File: config.mk
export PLATFORM = asap7
export DESIGN_NAME = pc_next_unit_flat
export DESIGN_NICKNAME = d
export VERILOG_FILES = /design/src/rtl/pc_next_unit_pkg.sv /design/src/rtl/pc_next_unit_if.sv /design/src/rtl/pc_next_unit_target_mux.sv /design/src/rtl/pc_next_unit.sv /design/src/flat_wrapper.sv
export SDC_FILE = /design/constraint.sdc
export NUM_CORES = 1
export LEC_CHECK = 0
export ABC_CLOCK_PERIOD_IN_PS = 810
export BUFFER_PORTS_ARGS = -buffer_cell BUFx2_ASAP7_75t_R
export CAP_MARGIN = 20
export CORE_AREA = 2.5 2.5 13.9 10.7
export CORNER = TC
export CTS_CLUSTER_SIZE = 30
export DETAILED_ROUTE_END_ITERATION = 16
export DIE_AREA = 0 0 16.4 13.2
export PLACE_DENSITY = 0.89
export SYNTH_ARGS = -nofsm -noshare
export SYNTH_HDL_FRONTEND = slang
export SYNTH_SLANG_ARGS = --single-unit
File: constraint.sdc
# times in ps, capacitances in fF
create_clock -name clk -period 810 [get_ports clk]
set_clock_uncertainty 20 [all_clocks]
set_input_delay 40.5 -clock clk [delete_from_list [all_inputs] [get_ports clk]]
set_output_delay 40.5 -clock clk [all_outputs]
set_load 10 [all_outputs]
File: src/rtl/pc_next_unit_pkg.sv
// Shared next-PC select codes and delay-slot FSM states for the fetch PC unit.
package pc_next_unit_pkg;

    typedef logic [1:0] pc_src_t;

    localparam pc_src_t PC_SRC_SEQ    = 2'd0;
    localparam pc_src_t PC_SRC_BRANCH = 2'd1;
    localparam pc_src_t PC_SRC_JUMP   = 2'd2;
    localparam pc_src_t PC_SRC_JR     = 2'd3;

    typedef enum logic {
        ST_IDLE = 1'b0,
        ST_PEND = 1'b1
    } pc_state_e;

endpackage

File: src/rtl/pc_next_unit_if.sv
// Control/target inputs and PC outputs of the next-PC unit; master drives, slave is the PC unit.
interface pc_next_unit_if
    import pc_next_unit_pkg::*;
#(
    parameter int WIDTH = 32
);
    logic               stall;
    logic               exception;
    pc_src_t            pc_src;
    logic               branch_taken;
    logic [WIDTH-1:0]   add_result;
    logic [WIDTH-7:0]   jump_idx;
    logic [WIDTH-1:0]   jr_target;
    logic [WIDTH-1:0]   pc;
    logic [WIDTH-1:0]   pc4;
    logic               redirect;
    logic               erro_alinhamento;

    modport master (
        output stall, exception, pc_src, branch_taken, add_result, jump_idx, jr_target,
        input  pc, pc4, redirect, erro_alinhamento
    );

    modport slave (
        input  stall, exception, pc_src, branch_taken, add_result, jump_idx, jr_target,
        output pc, pc4, redirect, erro_alinhamento
    );

endinterface

File: src/rtl/pc_next_unit_target_mux.sv
// Combinational 4:1 next-PC target select with JR alignment check; zero latency.
module pc_target_mux
    import pc_next_unit_pkg::*;
#(
    parameter int WIDTH = 32
) (
    input  logic [WIDTH-1:0] i_pc4,
    input  pc_src_t          i_pc_src,
    input  logic             i_branch_taken,
    input  logic [WIDTH-1:0] i_add_result,
    input  logic [WIDTH-7:0] i_jump_idx,
    input  logic [WIDTH-1:0] i_jr_target,
    output logic [WIDTH-1:0] o_target,
    output logic             o_taken,
    output logic             o_misalign
);

    always_comb begin
        o_target   = i_pc4;
        o_taken    = 1'b0;
        o_misalign = 1'b0;
        case (i_pc_src)
            PC_SRC_BRANCH: begin
                // An untaken branch falls through as a sequential fetch.
                if (i_branch_taken) begin
                    o_target = i_add_result;
                    o_taken  = 1'b1;
                end
            end
            PC_SRC_JUMP: begin
                o_target = {i_pc4[WIDTH-1:WIDTH-4], i_jump_idx, 2'b00};
                o_taken  = 1'b1;
            end
            PC_SRC_JR: begin
                o_target   = {i_jr_target[WIDTH-1:2], 2'b00};
                o_taken    = 1'b1;
                o_misalign = |i_jr_target[1:0];
            end
            default: ;
        endcase
    end

endmodule

File: src/rtl/pc_next_unit.sv
// Registered fetch PC with exception/stall/redirect priority; target lands one edge after select.
// BRANCH_DELAY_SLOT_EN: taken redirects first fetch pc+4 (delay slot), then the latched target.
module pc_next_unit
    import pc_next_unit_pkg::*;
#(
    parameter int               WIDTH        = 32,
    parameter logic [WIDTH-1:0] RESET_VECTOR = 32'h0000_0000,
    parameter logic [WIDTH-1:0] EXC_VECTOR   = 32'h8000_0180,
    parameter int               INC          = 4
) (
    input  logic          clk,
    input  logic          reset,
    pc_next_unit_if.slave bus
);

    logic [WIDTH-1:0] r_pc;
    logic [WIDTH-1:0] w_pc_nxt;
    logic [WIDTH-1:0] w_pc4;
    logic [WIDTH-1:0] w_target;
    logic             r_redirect;
    logic             w_redirect_nxt;
    logic             r_err;
    logic             w_err_nxt;
    logic             w_taken;
    logic             w_misalign;

    assign w_pc4 = r_pc + WIDTH'(INC);

    pc_target_mux #(.WIDTH(WIDTH)) u_target_mux (
        .i_pc4          (w_pc4),
        .i_pc_src       (bus.pc_src),
        .i_branch_taken (bus.branch_taken),
        .i_add_result   (bus.add_result),
        .i_jump_idx     (bus.jump_idx),
        .i_jr_target    (bus.jr_target),
        .o_target       (w_target),
        .o_taken        (w_taken),
        .o_misalign     (w_misalign)
    );

`ifdef BRANCH_DELAY_SLOT_EN
    pc_state_e        r_state;
    pc_state_e        w_state_nxt;
    logic [WIDTH-1:0] r_pend_tgt;
    logic [WIDTH-1:0] w_pend_tgt_nxt;

    always_ff @(posedge clk or posedge reset) begin
        if (reset) begin
            r_state    <= ST_IDLE;
            r_pend_tgt <= '0;
        end else begin
            r_state    <= w_state_nxt;
            r_pend_tgt <= w_pend_tgt_nxt;
        end
    end

    always_comb begin
        w_pc_nxt       = r_pc;
        w_redirect_nxt = 1'b0;
        w_err_nxt      = r_err;
        w_state_nxt    = r_state;
        w_pend_tgt_nxt = r_pend_tgt;
        if (bus.exception) begin
            w_pc_nxt       = EXC_VECTOR;
            w_redirect_nxt = 1'b1;
            w_state_nxt    = ST_IDLE;
        end else if (!bus.stall) begin
            // In PEND the delay-slot instruction's own pc_src is ignored.
            if (r_state == ST_PEND) begin
                w_pc_nxt       = r_pend_tgt;
                w_redirect_nxt = 1'b1;
                w_state_nxt    = ST_IDLE;
            end else begin
                w_pc_nxt = w_pc4;
                if (w_taken) begin
                    w_pend_tgt_nxt = w_target;
                    w_state_nxt    = ST_PEND;
                    w_err_nxt      = r_err | w_misalign;
                end
            end
        end
    end
`else
    always_comb begin
        w_pc_nxt       = r_pc;
        w_redirect_nxt = 1'b0;
        w_err_nxt      = r_err;
        if (bus.exception) begin
            w_pc_nxt       = EXC_VECTOR;
            w_redirect_nxt = 1'b1;
        end else if (!bus.stall) begin
            w_pc_nxt       = w_target;
            w_redirect_nxt = w_taken;
            w_err_nxt      = r_err | w_misalign;
        end
    end
`endif

    always_ff @(posedge clk or posedge reset) begin
        if (reset) begin
            r_pc       <= RESET_VECTOR;
            r_redirect <= 1'b0;
            r_err      <= 1'b0;
        end else begin
            r_pc       <= w_pc_nxt;
            r_redirect <= w_redirect_nxt;
            r_err      <= w_err_nxt;
        end
    end

    assign bus.pc               = r_pc;
    assign bus.pc4              = w_pc4;
    assign bus.redirect         = r_redirect;
    assign bus.erro_alinhamento = r_err;

endmodule

File: src/flat_wrapper.sv
// flat-port wrapper written by rule: the top's interface ports become plain ports
module pc_next_unit_flat import pc_next_unit_pkg::*;
#(
    parameter int               WIDTH        = 32,
    parameter logic [WIDTH-1:0] RESET_VECTOR = 32'h0000_0000,
    parameter logic [WIDTH-1:0] EXC_VECTOR   = 32'h8000_0180,
    parameter int               INC          = 4
)
  (clk, reset, bus_stall, bus_exception, bus_pc_src, bus_branch_taken, bus_add_result, bus_jump_idx, bus_jr_target, bus_pc, bus_pc4, bus_redirect, bus_erro_alinhamento);
  pc_next_unit_if #(.WIDTH(WIDTH)) bus_i ();
  input  logic clk;
  input  logic reset;
  input wire logic [$bits(bus_i.stall)-1:0] bus_stall;
  input wire logic [$bits(bus_i.exception)-1:0] bus_exception;
  input wire logic [$bits(bus_i.pc_src)-1:0] bus_pc_src;
  input wire logic [$bits(bus_i.branch_taken)-1:0] bus_branch_taken;
  input wire logic [$bits(bus_i.add_result)-1:0] bus_add_result;
  input wire logic [$bits(bus_i.jump_idx)-1:0] bus_jump_idx;
  input wire logic [$bits(bus_i.jr_target)-1:0] bus_jr_target;
  output wire logic [$bits(bus_i.pc)-1:0] bus_pc;
  output wire logic [$bits(bus_i.pc4)-1:0] bus_pc4;
  output wire logic [$bits(bus_i.redirect)-1:0] bus_redirect;
  output wire logic [$bits(bus_i.erro_alinhamento)-1:0] bus_erro_alinhamento;
  assign bus_i.stall = bus_stall;
  assign bus_i.exception = bus_exception;
  assign bus_i.pc_src = bus_pc_src;
  assign bus_i.branch_taken = bus_branch_taken;
  assign bus_i.add_result = bus_add_result;
  assign bus_i.jump_idx = bus_jump_idx;
  assign bus_i.jr_target = bus_jr_target;
  assign bus_pc = bus_i.pc;
  assign bus_pc4 = bus_i.pc4;
  assign bus_redirect = bus_i.redirect;
  assign bus_erro_alinhamento = bus_i.erro_alinhamento;
  pc_next_unit #(.WIDTH(WIDTH), .RESET_VECTOR(RESET_VECTOR), .EXC_VECTOR(EXC_VECTOR), .INC(INC)) u_core (.clk(clk), .reset(reset), .bus(bus_i));
endmodule
# Yosys cells after proc, flatten, opt, wreduce, memory -nomap -nowiden
# Index checks and enable logic that the tools add are counted.
[op_classes]
add_sub_neg = 1
n_eq_ne = 4
mux = 9
bitwise_logic = 3
n_reduce_logical = 3
[ops]
columns = ["operator", "n"]
rows = [
  ["2-to-1 mux 32 bit", 3],
  ["case mux 32 bit (3 select lines)", 1],
  ["adder 32 x 3 -> 32 bit, second input constant", 1],
  ["equality test 2 bit, second input constant", 2],
  ["2-to-1 mux 1 bit", 4],
  ["OR reduction 2 bit", 2],
  ["equality test 2 x 1 -> 1 bit, second input constant", 1],
  ["!= test 2 x 1 -> 1 bit, second input constant", 1],
  ["NOT 1 bit", 2],
  ["case mux 1 bit (2 select lines)", 1],
  ["AND reduction 2 bit", 1],
  ["bitwise OR 1 bit", 1],
]
[totals]
register_bits = 34

# Longest topological paths before layout
# Gate-level depths: netlist of the first run.
[logic_depth]
ltp_word = 5
mapped_depth = 8
depth_no_buf = 5

# Modules after synthesis
# From an unflattened synthesis of the first run, not the netlist that was laid out.
[unflattened]
cells_unflattened = 432
area_unflattened_um2 = 50.388
[by_module_without_submodules]
columns = ["module", "instances", "cells_per_inst", "area_per_inst_um2"]
rows = [
  ["pc_next_unit", 1, 258, 33.505],
  ["pc_target_mux", 1, 174, 16.884],
]

# Worst setup path before layout of the first run
# OpenSTA, ideal clock, no wires.
[synth_path]
kind = "register to output"
start = "register u_core.r_pc[2] (netlist: u_core.bus.pc[2])"
end = "output port bus_pc4[31]"
t_arrival_ps = 397.8
t_required_ps = 749.5
setup_slack_ps = 351.7
path_stages_with_launch = 9
path_buffers = 3
cell_sequence = "DFFASRHQNx1 > BUFx6f > OR5x1 > OR4x1 > BUFx3 > BUFx4f > NOR3x1 > AND3x1 > XNOR2x2"
[synth_between]
elab_chain_cells = 1
[synth_rtl]
columns = ["item", "line", "rtl"]
rows = [
  ["from (decl)", "pc_next_unit.sv:16", "logic [WIDTH-1:0] r_pc;"],
  ["from (signal assigned)", "pc_next_unit.sv:105", "r_pc <= w_pc_nxt;"],
  ["adder 32 x 3 -> 32 bit", "pc_next_unit.sv:27", "assign w_pc4 = r_pc + WIDTH'(INC);"],
  ["to (decl)", "flat_wrapper.sv:21", "output wire logic [$bits(bus_i.pc4)-1:0] bus_pc4;"],
]
# Every way passes these cells.

# Worst setup path after layout of the first run
# Same ends and word-level chain as after synthesis.

==> results of run 1 <==
[final cells by class]
cell class / instances / area, um2
flip-flops and latches: 34 / 12.9
tie cells: 34 / 1.49
repair buffers: 166 / 12.1
multi-input cells: 270 / 30.3
fillers: 509 / 27.7
clock buffers: 6 / 0.685
inverters: 45 / 1.97
well taps: 58 / 1.69
[worst paths after layout]
check	startpoint	slack [ps]	depth (start not counted)	end
max	u_core.bus.pc[2]	244	6	bus_pc4[31]
min	reset	-2	3	u_core.bus.erro_alinhamento
max reg2reg	u_core.bus.pc[2]	336	5	u_core.bus.pc[22]
min reg2reg	u_core.bus.erro_alinhamento	47	2	u_core.bus.erro_alinhamento
max in group asynchronous	reset	739	3	u_core.bus.pc[29]
min in group clk	bus_add_result[1]	3	3	u_core.bus.pc[1]
[stage by stage]
step                setup WS [ps]  area, um2
floorplan                     352       49.5
global placement              317       60.2
detailed placement            311       60.2
CTS                           248       61.1
global route                  232       61.1
finish                        244       61.1
[flip-flops by register name, summed over array words and instances, names as in the netlist]
name	count
u_core.bus.pc	32
u_core.bus.erro_alinhamento	1
u_core.bus.redirect	1
[report_power, final]
group	internal, mW	total, mW	switching, mW
Clock	0.0153	0.0318	0.0165
Combinational	0.0269	0.0722	0.0453
Sequential	0.0368	0.0415	0.00467
Total	0.0790	0.145	0.0664
[what timing repair did]
action	in CTS	in global routing
resized for setup	0	0
hold buffers	3	0
hold endpoints to repair	5	0
[cells by family after synthesis]
kind of cell              after synthesis
DFF                                    34
AOI/OAI and AO/OA                     134
buffers and inverters                  81
other                                   1
xor gates and xnor gates               22
and+or+nand+nor                       114
[cell usage in the layout, fill, tap and decap left out, types with 7 or more instances in the layout]
cell type	n
OR4x1	8
OAI21x1	7
INVx1	45
AND3x1	14
NAND2x1	8
AO222x2	7
AO21x1	34
AO32x1	19
NOR2x1	14
AOI21x1	7
XNOR2x2	19
OA21x2	15
OR3x1	17
BUFx2	165
DFFASRHQNx1	34
AND2x2	31
AO22x1	24
TIEHIx1	34
[layer usage]
metal | GRT usage, % | vias to the layer above
M1 | - | 1696
M2 | 17.9 | 2445
M3 | 16.1 | 469
M4 | 6.63 | 117
M5 | 4.47 | 2
M6 | 0 | 0
M7 | 0 | -
[worst register-to-register path, stage delays in order, from the launching register on]
cell,delay [ps]
DFFASRHQNx1,89
OR5x1,68
OR4x1,122
OR4x1,85
OR5x1,54
NAND3x1,18
==> flow_summary.yaml, run 1 <==
synth:
  synth_simple_gate_area_share_pct: 22.6
  ys_types: 33
  synth_compound_area_share_pct: 33.0
  synthCells: 386
  netlist_area_um2: 48.1
  synth.top_cells.by_count: "INVx1 (45), AO21x1 (34), DFFASRHQNx1 (34)"
  synth_fa_ha_area_share_pct: 0
  syn_area_per_cell_um2: 0.124
  synthTopCellsByArea: "DFFASRHQNx1 (27%), AO22x1 (6.6%), XNOR2x2 (6.3%), AO21x1 (6.2%), AND2x2 (5.6%)"
  synth_top_area_share_pct: 26.8
  synth_seq_cells: 34
  synth-async-reset-ratio_pct: 100
  synthXorXnorAreaFrac_pct: 7.40
  ys_warn_count: 1
  synth_comb_area_leader: "compound AO/OA/AOI/OAI gates"
  yosysMostFrequentCell: "INVx1"
  synth_largest_area_cell: "DFFASRHQNx1"
  synth_flop_cell: "DFFASRHQNx1"
  synth-seq-area-share_pct: 26.8
grt:
  overflow: 0
  grt.total_usage_pct: 9.11
  grt_pass1_wl_um: 2490
  grt_pass1_vias: 4380
  grt_max_degree: 41
critical_path:
  crit_path_top_delay_cell: "OR4x1"
  crit_type: "register to output pin"
  cp_max_fo: 25
  cp_num_buf_inv: 1
  cp.arrival_ps: 505
  setup.worst_path.start_class: "register"
  crit_family: "simple AND/OR/NAND/NOR gates"
  cp.required_ps: 750
  endpoint_kind: "output pin"
  max_stage_delay_ps: 122
  path_cells: "OR5x1, OR4x1, NOR3x1, AND3x1, XNOR2x2, BUFx2"
floorplanning:
  dieArea_um2: 216
  die_w_um: 16.4
  initial_core_util_pct: 54.1
  dieHeight_um: 13.2
  pin_count: 163
  core-area_um2: 88.8
  row_count: 29
timing:
  slew_headroom_pct: 27.5
  finalHoldViolCount: 3
  setup_violations: 0
  hold_slack_ps: -1.60
  fin_crit_sh_pct: 69.9
  report.final.slew_viol_count: 0
  worst_slew_pin_slew_ps: 232
  finalSetupTns_ps: 0
  timing.final.crit_period_ps: 566
  rsz0062_at_grt: "no"
  max_freq_mhz: 1770
clock_network:
  cts_buffer_depth: 2
  clkSinkCount: 34
  clock_latency_ps: 56
  cts_tree: "built"
  cts_root_buffer: "BUFx4"
  clkTransAtPathRegs_ps: 21
  htreeDepth: 2
  cts_buffers: 5
  post-cts-setup-buffer-count: 0
outcome:
  status: "complete, but fails checks"
  violations: "hold timing"
drt:
  vias: 4729
  via_per_inst: 7.71
  drt_iter0_drc: 178
  antenna_left: 0
  route.m3.wl_um: 712
  drc: 0
  wirelength_m2_um: 514
  wl_per_cell_um: 2.76
  routed-wl-m4_um: 322
  drt_pass1_iterations: 5
  drt-total-wl_um: 1690
finish:
  fin_cells: 613
  area.growth.synth_to_final_pct: 27.2
  fin_util_pct: 68.9
  nets: 653
  drive_gt1_share_pct: 46.8
  num_antenna_cells: 0
power:
  p_leak_nw: 47.3
  pwr_density_cell_nw_per_um2: 2380
  power.total_mw: 0.145
  vdd_drop_max_v: 0.000782
hold_path:
  worstHoldPathType: "input pin to async pin"
place:
  port_buffers: 162
  gp_congestion: 0.603
  place_hpwl_um: 1330
  placedCellCount: 604
flow_run:
  cap_violations: 0
Note: power is estimated with default switching activity, not from simulation.
==> inputs of run 2 (changes only) <==
--- a/config.mk
+++ b/config.mk
@@ -5,15 +5,15 @@
 export SDC_FILE = /design/constraint.sdc
 export NUM_CORES = 1
 export LEC_CHECK = 0
-export ABC_CLOCK_PERIOD_IN_PS = 810
+export ABC_CLOCK_PERIOD_IN_PS = 490
 export BUFFER_PORTS_ARGS = -buffer_cell BUFx2_ASAP7_75t_R
 export CAP_MARGIN = 20
-export CORE_AREA = 2.5 2.5 13.9 10.7
+export CORE_AREA = 2.5 2.5 15 11.5
 export CORNER = TC
 export CTS_CLUSTER_SIZE = 30
 export DETAILED_ROUTE_END_ITERATION = 16
-export DIE_AREA = 0 0 16.4 13.2
-export PLACE_DENSITY = 0.89
+export DIE_AREA = 0 0 17.5 14
+export PLACE_DENSITY = 0.79
 export SYNTH_ARGS = -nofsm -noshare
 export SYNTH_HDL_FRONTEND = slang
 export SYNTH_SLANG_ARGS = --single-unit
==> constraint.sdc (replaced) <==
# times in ps, capacitances in fF
create_clock -name clk -period 490 [get_ports clk]
set_clock_uncertainty 20 [all_clocks]
set_input_delay 24.5 -clock clk [delete_from_list [all_inputs] [get_ports clk]]
set_output_delay 24.5 -clock clk [all_outputs]
set_load 10 [all_outputs]
==> run 2 against run 1 <==
The flow now finishes without violations. Largest power group unchanged. Core utilization is 9.6 points lower. First-iteration DRC count is 7.9% lower. Non-clock buffer count is 29 higher.
==> flow_summary.yaml, run 2 (same netlist as run 1, synthesis figures left out) <==
grt:
  overflow: 0
  grt_pass1_wl_um: 2540
  grt.total_usage_pct: 8.30
  grt_pass1_vias: 4428
  grt_max_degree: 41
critical_path:
  cp-startpoint: "u_core.bus.pc[4]"
  max_stage_delay_ps: 79
  cp.required_ps: 446
  cp.arrival_ps: 434
  crit_type: "register to output pin"
  path_cells: "OR5x1, OR4x2, NOR3x1, AND3x1, XNOR2x2, BUFx2"
  crit_path_top_delay_cell: "DFFASRHQNx1"
  endpoint_kind: "output pin"
  reg2reg_from: "u_core.bus.pc[4]"
  cp_max_fo: 13
  setup.worst_path.start_class: "register"
timing:
  finalHoldViolCount: 0
  timing.final.crit_period_ps: 478
  rsz0062_at_grt: "no"
  finalSetupTns_ps: 0
  fin_crit_sh_pct: 97.6
  report.final.slew_viol_count: 0
  setup_violations: 0
  max_freq_mhz: 2090
  worst_slew_pin_slew_ps: 141
  slew_headroom_pct: 55.9
finish:
  layout_common_cells: "BUFx2 (186), INVx1 (45), AO21x1 (34), DFFASRHQNx1 (34), TIEHIx1 (34)"
  final_common_cell: "BUFx2"
  area.growth.synth_to_final_pct: 32.4
  design_area_um2: 63.6
  nets: 682
  drive_gt1_share_pct: 49.7
  num_antenna_cells: 0
  largest_reg_flops: 32
hold_path:
  min_from: "bus_add_result[31]"
  worstHoldPathType: "input pin to register"
floorplanning:
  core-area_um2: 107
  dieHeight_um: 14
  die_w_um: 17.5
  pin_count: 163
  row_count: 32
  dieArea_um2: 245
  initial_core_util_pct: 44.8
power:
  vdd_drop_max_v: 0.00149
  power.total_mw: 0.245
  p_leak_nw: 50.2
  pwr_density_cell_nw_per_um2: 3850
place:
  port_buffers: 162
  post_dp_cell_area_um2: 61.2
  place_hpwl_um: 1380
  gp_congestion: 0.583
clock_network:
  post-cts-setup-buffer-count: 0
  cts_buffer_depth: 2
  htreeDepth: 2
  clock_latency_ps: 55
  cts_root_buffer: "BUFx4"
  cts_tree: "built"
  clkSinkCount: 34
  clkTransAtPathRegs_ps: 21
  cts_buffers: 5
drt:
  routed-wl-m4_um: 320
  wl_per_cell_um: 2.72
  drc: 0
  via_per_inst: 7.50
  wirelength_m2_um: 582
  drt_pass1_iterations: 4
  drt-total-wl_um: 1760
  vias: 4857
  antenna_left: 0
  route.m3.wl_um: 734
  drt_iter0_drc: 164
outcome:
  status: "finished clean"
flow_run:
  cap_violations: 0
[run 2: changes by cell type in the layout (fill, tap and decap cells not counted)]
cell    delta
OR4x1      -1
BUFx6f     +1
BUFx2     +21
OR4x2      +1
BUFx3      +7
[run 2: final cells by class]
class                      instances  area [um2]
tap                               64        1.87
inverter                          45        1.97
clock buffer                       6       0.685
fill                             598        43.7
timing repair buffer             195        14.4
tie                               34        1.49
multi-input combinational        270        30.3
sequential                        34        12.9
[run 2: critical path: cells and delay by family, from the launching register on]
family / cells / cell delay, ps
XOR/XNOR: 1 / 38
buffers and inverters: 1 / 36
flip-flops: 1 / 79
AND/OR/NAND/NOR: 4 / 219
[run 2: metal layers]
metal | up-vias | GRT usage, % | part of all wire [%]
M6 | 0 | 0 | 0
M7 | - | 0 | 0
M4 | 104 | 5.95 | 18
M2 | 2536 | 17.0 | 33
M5 | 0 | 3.26 | 7.0
M3 | 461 | 14.8 | 42
M1 | 1756 | - | -
[run 2: worst paths after layout]
kind | cells past startpoint | slack, ps | endpoint
max reg2reg | 6 | 95 | u_core.bus.pc[19]
min in group asynchronous | 5 | 15 | u_core.bus.pc[0]
min reg2reg | 2 | 48 | u_core.bus.erro_alinhamento
max in group asynchronous | 5 | 398 | u_core.bus.pc[4]
max | 6 | 12 | bus_pc4[31]
min | 4 | 3 | u_core.bus.pc[31]
[run 2: power breakdown]
group | switching, mW | internal, mW
combinational | 0.0773 | 0.0476
clock | 0.0271 | 0.0253
sequential | 0.00657 | 0.0608
total | 0.111 | 0.134
[run 2: what timing repair did]
item | in CTS | in global routing
hold buffers | 23 | 1
hold endpoints to repair | 51 | 5
setup endpoints to repair | 2 | 0
gates resized for setup | 1 | 0
[run 2: metrics by stage]
stage / cells / hold WS (ps) / utilization, % / setup WS (ps)
2_1_floorplan: 419 / 14.6 / - / 47.7
3_3_place_gp: 618 / 31.4 / 57.0 / 63.5
3_5_place_dp: 618 / 32.0 / 57.0 / 58.7
4_1_cts: 647 / 0.808 / 59.2 / 14.3
5_1_grt: 648 / 1.44 / 59.3 / 0.333
6_report: 648 / 3.19 / 59.3 / 11.8
==> inputs of run 3 (changes only) <==
==> constraint.sdc (replaced) <==
# times in ps, capacitances in fF
create_clock -name clk -period 490 [get_ports clk]
set_clock_uncertainty 20 [all_clocks]
set_input_delay 98 -clock clk [delete_from_list [all_inputs] [get_ports clk]]
set_output_delay 98 -clock clk [all_outputs]
set_load 10 [all_outputs]
==> run 3 against run 2 <==
Critical path depth is 1 higher. Cell area up 2.5%. Sequential share of layout area down 0.49 points. Critical path type unchanged. Highest routed layer unchanged.
==> flow_summary.yaml, run 3 (same netlist as run 1, synthesis figures left out) <==
grt:
  use_m3_pct: 15.1
  grt.total_usage_pct: 8.48
  grt_pass1_vias: 4472
  grt_pass1_wl_um: 2580
  grt_max_degree: 40
  use_m2_pct: 16.3
  grt_use_m4_pct: 6.17
  top_usage_layer: "M2"
  overflow: 0
timing:
  timing.final.crit_period_ps: 486
  max_freq_mhz: 2060
  slew_headroom_pct: 62.4
  worst_slew_pin_slew_ps: 120
  report.final.slew_viol_count: 0
  fin_crit_sh_pct: 99.3
  finalSetupTns_ps: 0
  rsz0062_at_grt: "yes"
  setup_violations: 0
  finalHoldViolCount: 0
  timing.final.ws_setup_ps: 3.53
place:
  gp_congestion: 0.574
  port_buffers: 162
  post_dp_cell_area_um2: 62.0
  place_ws_ps: 31.2
  place_hpwl_um: 1400
drt:
  drt-total-wl_um: 1790
  route.m3.wl_um: 754
  via_per_inst: 7.59
  routed-wl-m4_um: 318
  antenna_left: 0
  wl_per_cell_um: 2.75
  vias: 4921
  drt_pass1_iterations: 4
  drc: 0
  wirelength_m2_um: 550
  drt_iter0_drc: 155
critical_path:
  crit_family: "simple AND/OR/NAND/NOR gates"
  cp_max_fo: 8
  crit_path_top_delay_cell: "DFFASRHQNx1"
  cp.required_ps: 372
  cp.arrival_ps: 368
  max_stage_delay_ps: 67
  crit_type: "register to output pin"
  cp_num_buf_inv: 3
  rrSetupSlack_ps: 110
  path_cells: "OR5x1, OR4x1, BUFx10, BUFx12f, OR3x1, XNOR2x1, BUFx6f"
  setup.worst_path.start_class: "register"
  endpoint_kind: "output pin"
clock_network:
  cts_root_buffer: "BUFx4"
  htreeDepth: 2
  cts_buffers: 5
  clkTransAtPathRegs_ps: 22
  clock_latency_ps: 56
  clkSinkCount: 34
  cts_tree: "built"
  cts_buffer_depth: 2
floorplanning:
  dieArea_um2: 245
  initial_core_util_pct: 44.8
  core-area_um2: 107
  pin_count: 163
  dieHeight_um: 14
  row_count: 32
  die_w_um: 17.5
finish:
  layout_common_cells: "BUFx2 (149), INVx1 (45)"
  final_common_cell: "BUFx2"
  area.growth.synth_to_final_pct: 35.6
  num_antenna_cells: 0
  drive_gt1_share_pct: 50.7
  largest_reg_flops: 32
  design_area_um2: 65.2
  nets: 680
power:
  vdd_drop_max_v: 0.00125
  pwr_density_cell_nw_per_um2: 3770
  p_leak_nw: 55.7
flow_run:
  cap_violations: 0
hold_path:
  worstHoldPathType: "input pin to register"
outcome:
  status: "finished clean"
## run 3: changes by cell type in the layout (fill, tap and decap cells not counted), moves of 3 or more
cell    delta
NOR2x1     -3
BUFx2     -37
NOR2x2     +3
BUFx4f     +3
BUFx6f     +5
BUFx3     +26
## run 3: layer usage
metal,up-vias,share of wire [%]
M7,-,0
M5,0,9.0
M3,476,42
M6,0,0
M4,111,18
M2,2581,31
M1,1753,-
## run 3: per-stage QoR
step / hold WS [ps] / instances / total power, mW / utilization [%]
floorplan: 49.8 / 419 / 0.159 / -
global placement: 47.7 / 625 / 0.191 / 57.8
detailed placement: 48.7 / 625 / 0.192 / 57.8
CTS: 42.7 / 643 / 0.245 / 60.2
global route: 41.4 / 648 / 0.253 / 60.7
finish: 43.9 / 648 / 0.246 / 60.7
## run 3: power by group
part,switching (mW),leakage [nW],internal [mW]
clock,0.0287,0.810,0.0233
combinational,0.0787,49.6,0.0490
sequential,0.00526,5.34,0.0608
total,0.113,55.7,0.133
## run 3: area by class of cell
cell class              count  area (um2)
clock buffers               7       0.656
clock inverters             1      0.0729
fillers                   563        42.1
inverters                  45        1.97
multi-input cells         270        30.7
flip-flops and latches     34        12.9
well taps                  64        1.87
tie cells                  34        1.49
repair buffers            193        15.5
## run 3: final timing paths
| check | from | endpoint | cells after the start |
|---|---|---|---|
| max | u_core.bus.pc[6] | bus_pc4[27] | 7 |
| min | bus_add_result[0] | u_core.bus.pc[0] | 2 |
| max reg2reg | u_core.bus.pc[6] | u_core.bus.pc[22] | 7 |
| min reg2reg | u_core.bus.erro_alinhamento | u_core.bus.erro_alinhamento | 2 |
| max in group asynchronous | reset | u_core.bus.pc[8] | 3 |
| min in group asynchronous | reset | u_core.bus.pc[0] | 3 |
## run 3: repair_timing
action,4_1_cts,5_1_grt
hold buffers,0,0
pin swaps,5,7
gates cloned,1,0
setup buffers,9,5
gates resized for setup,29,7
endpoints found under the setup margin,16,16
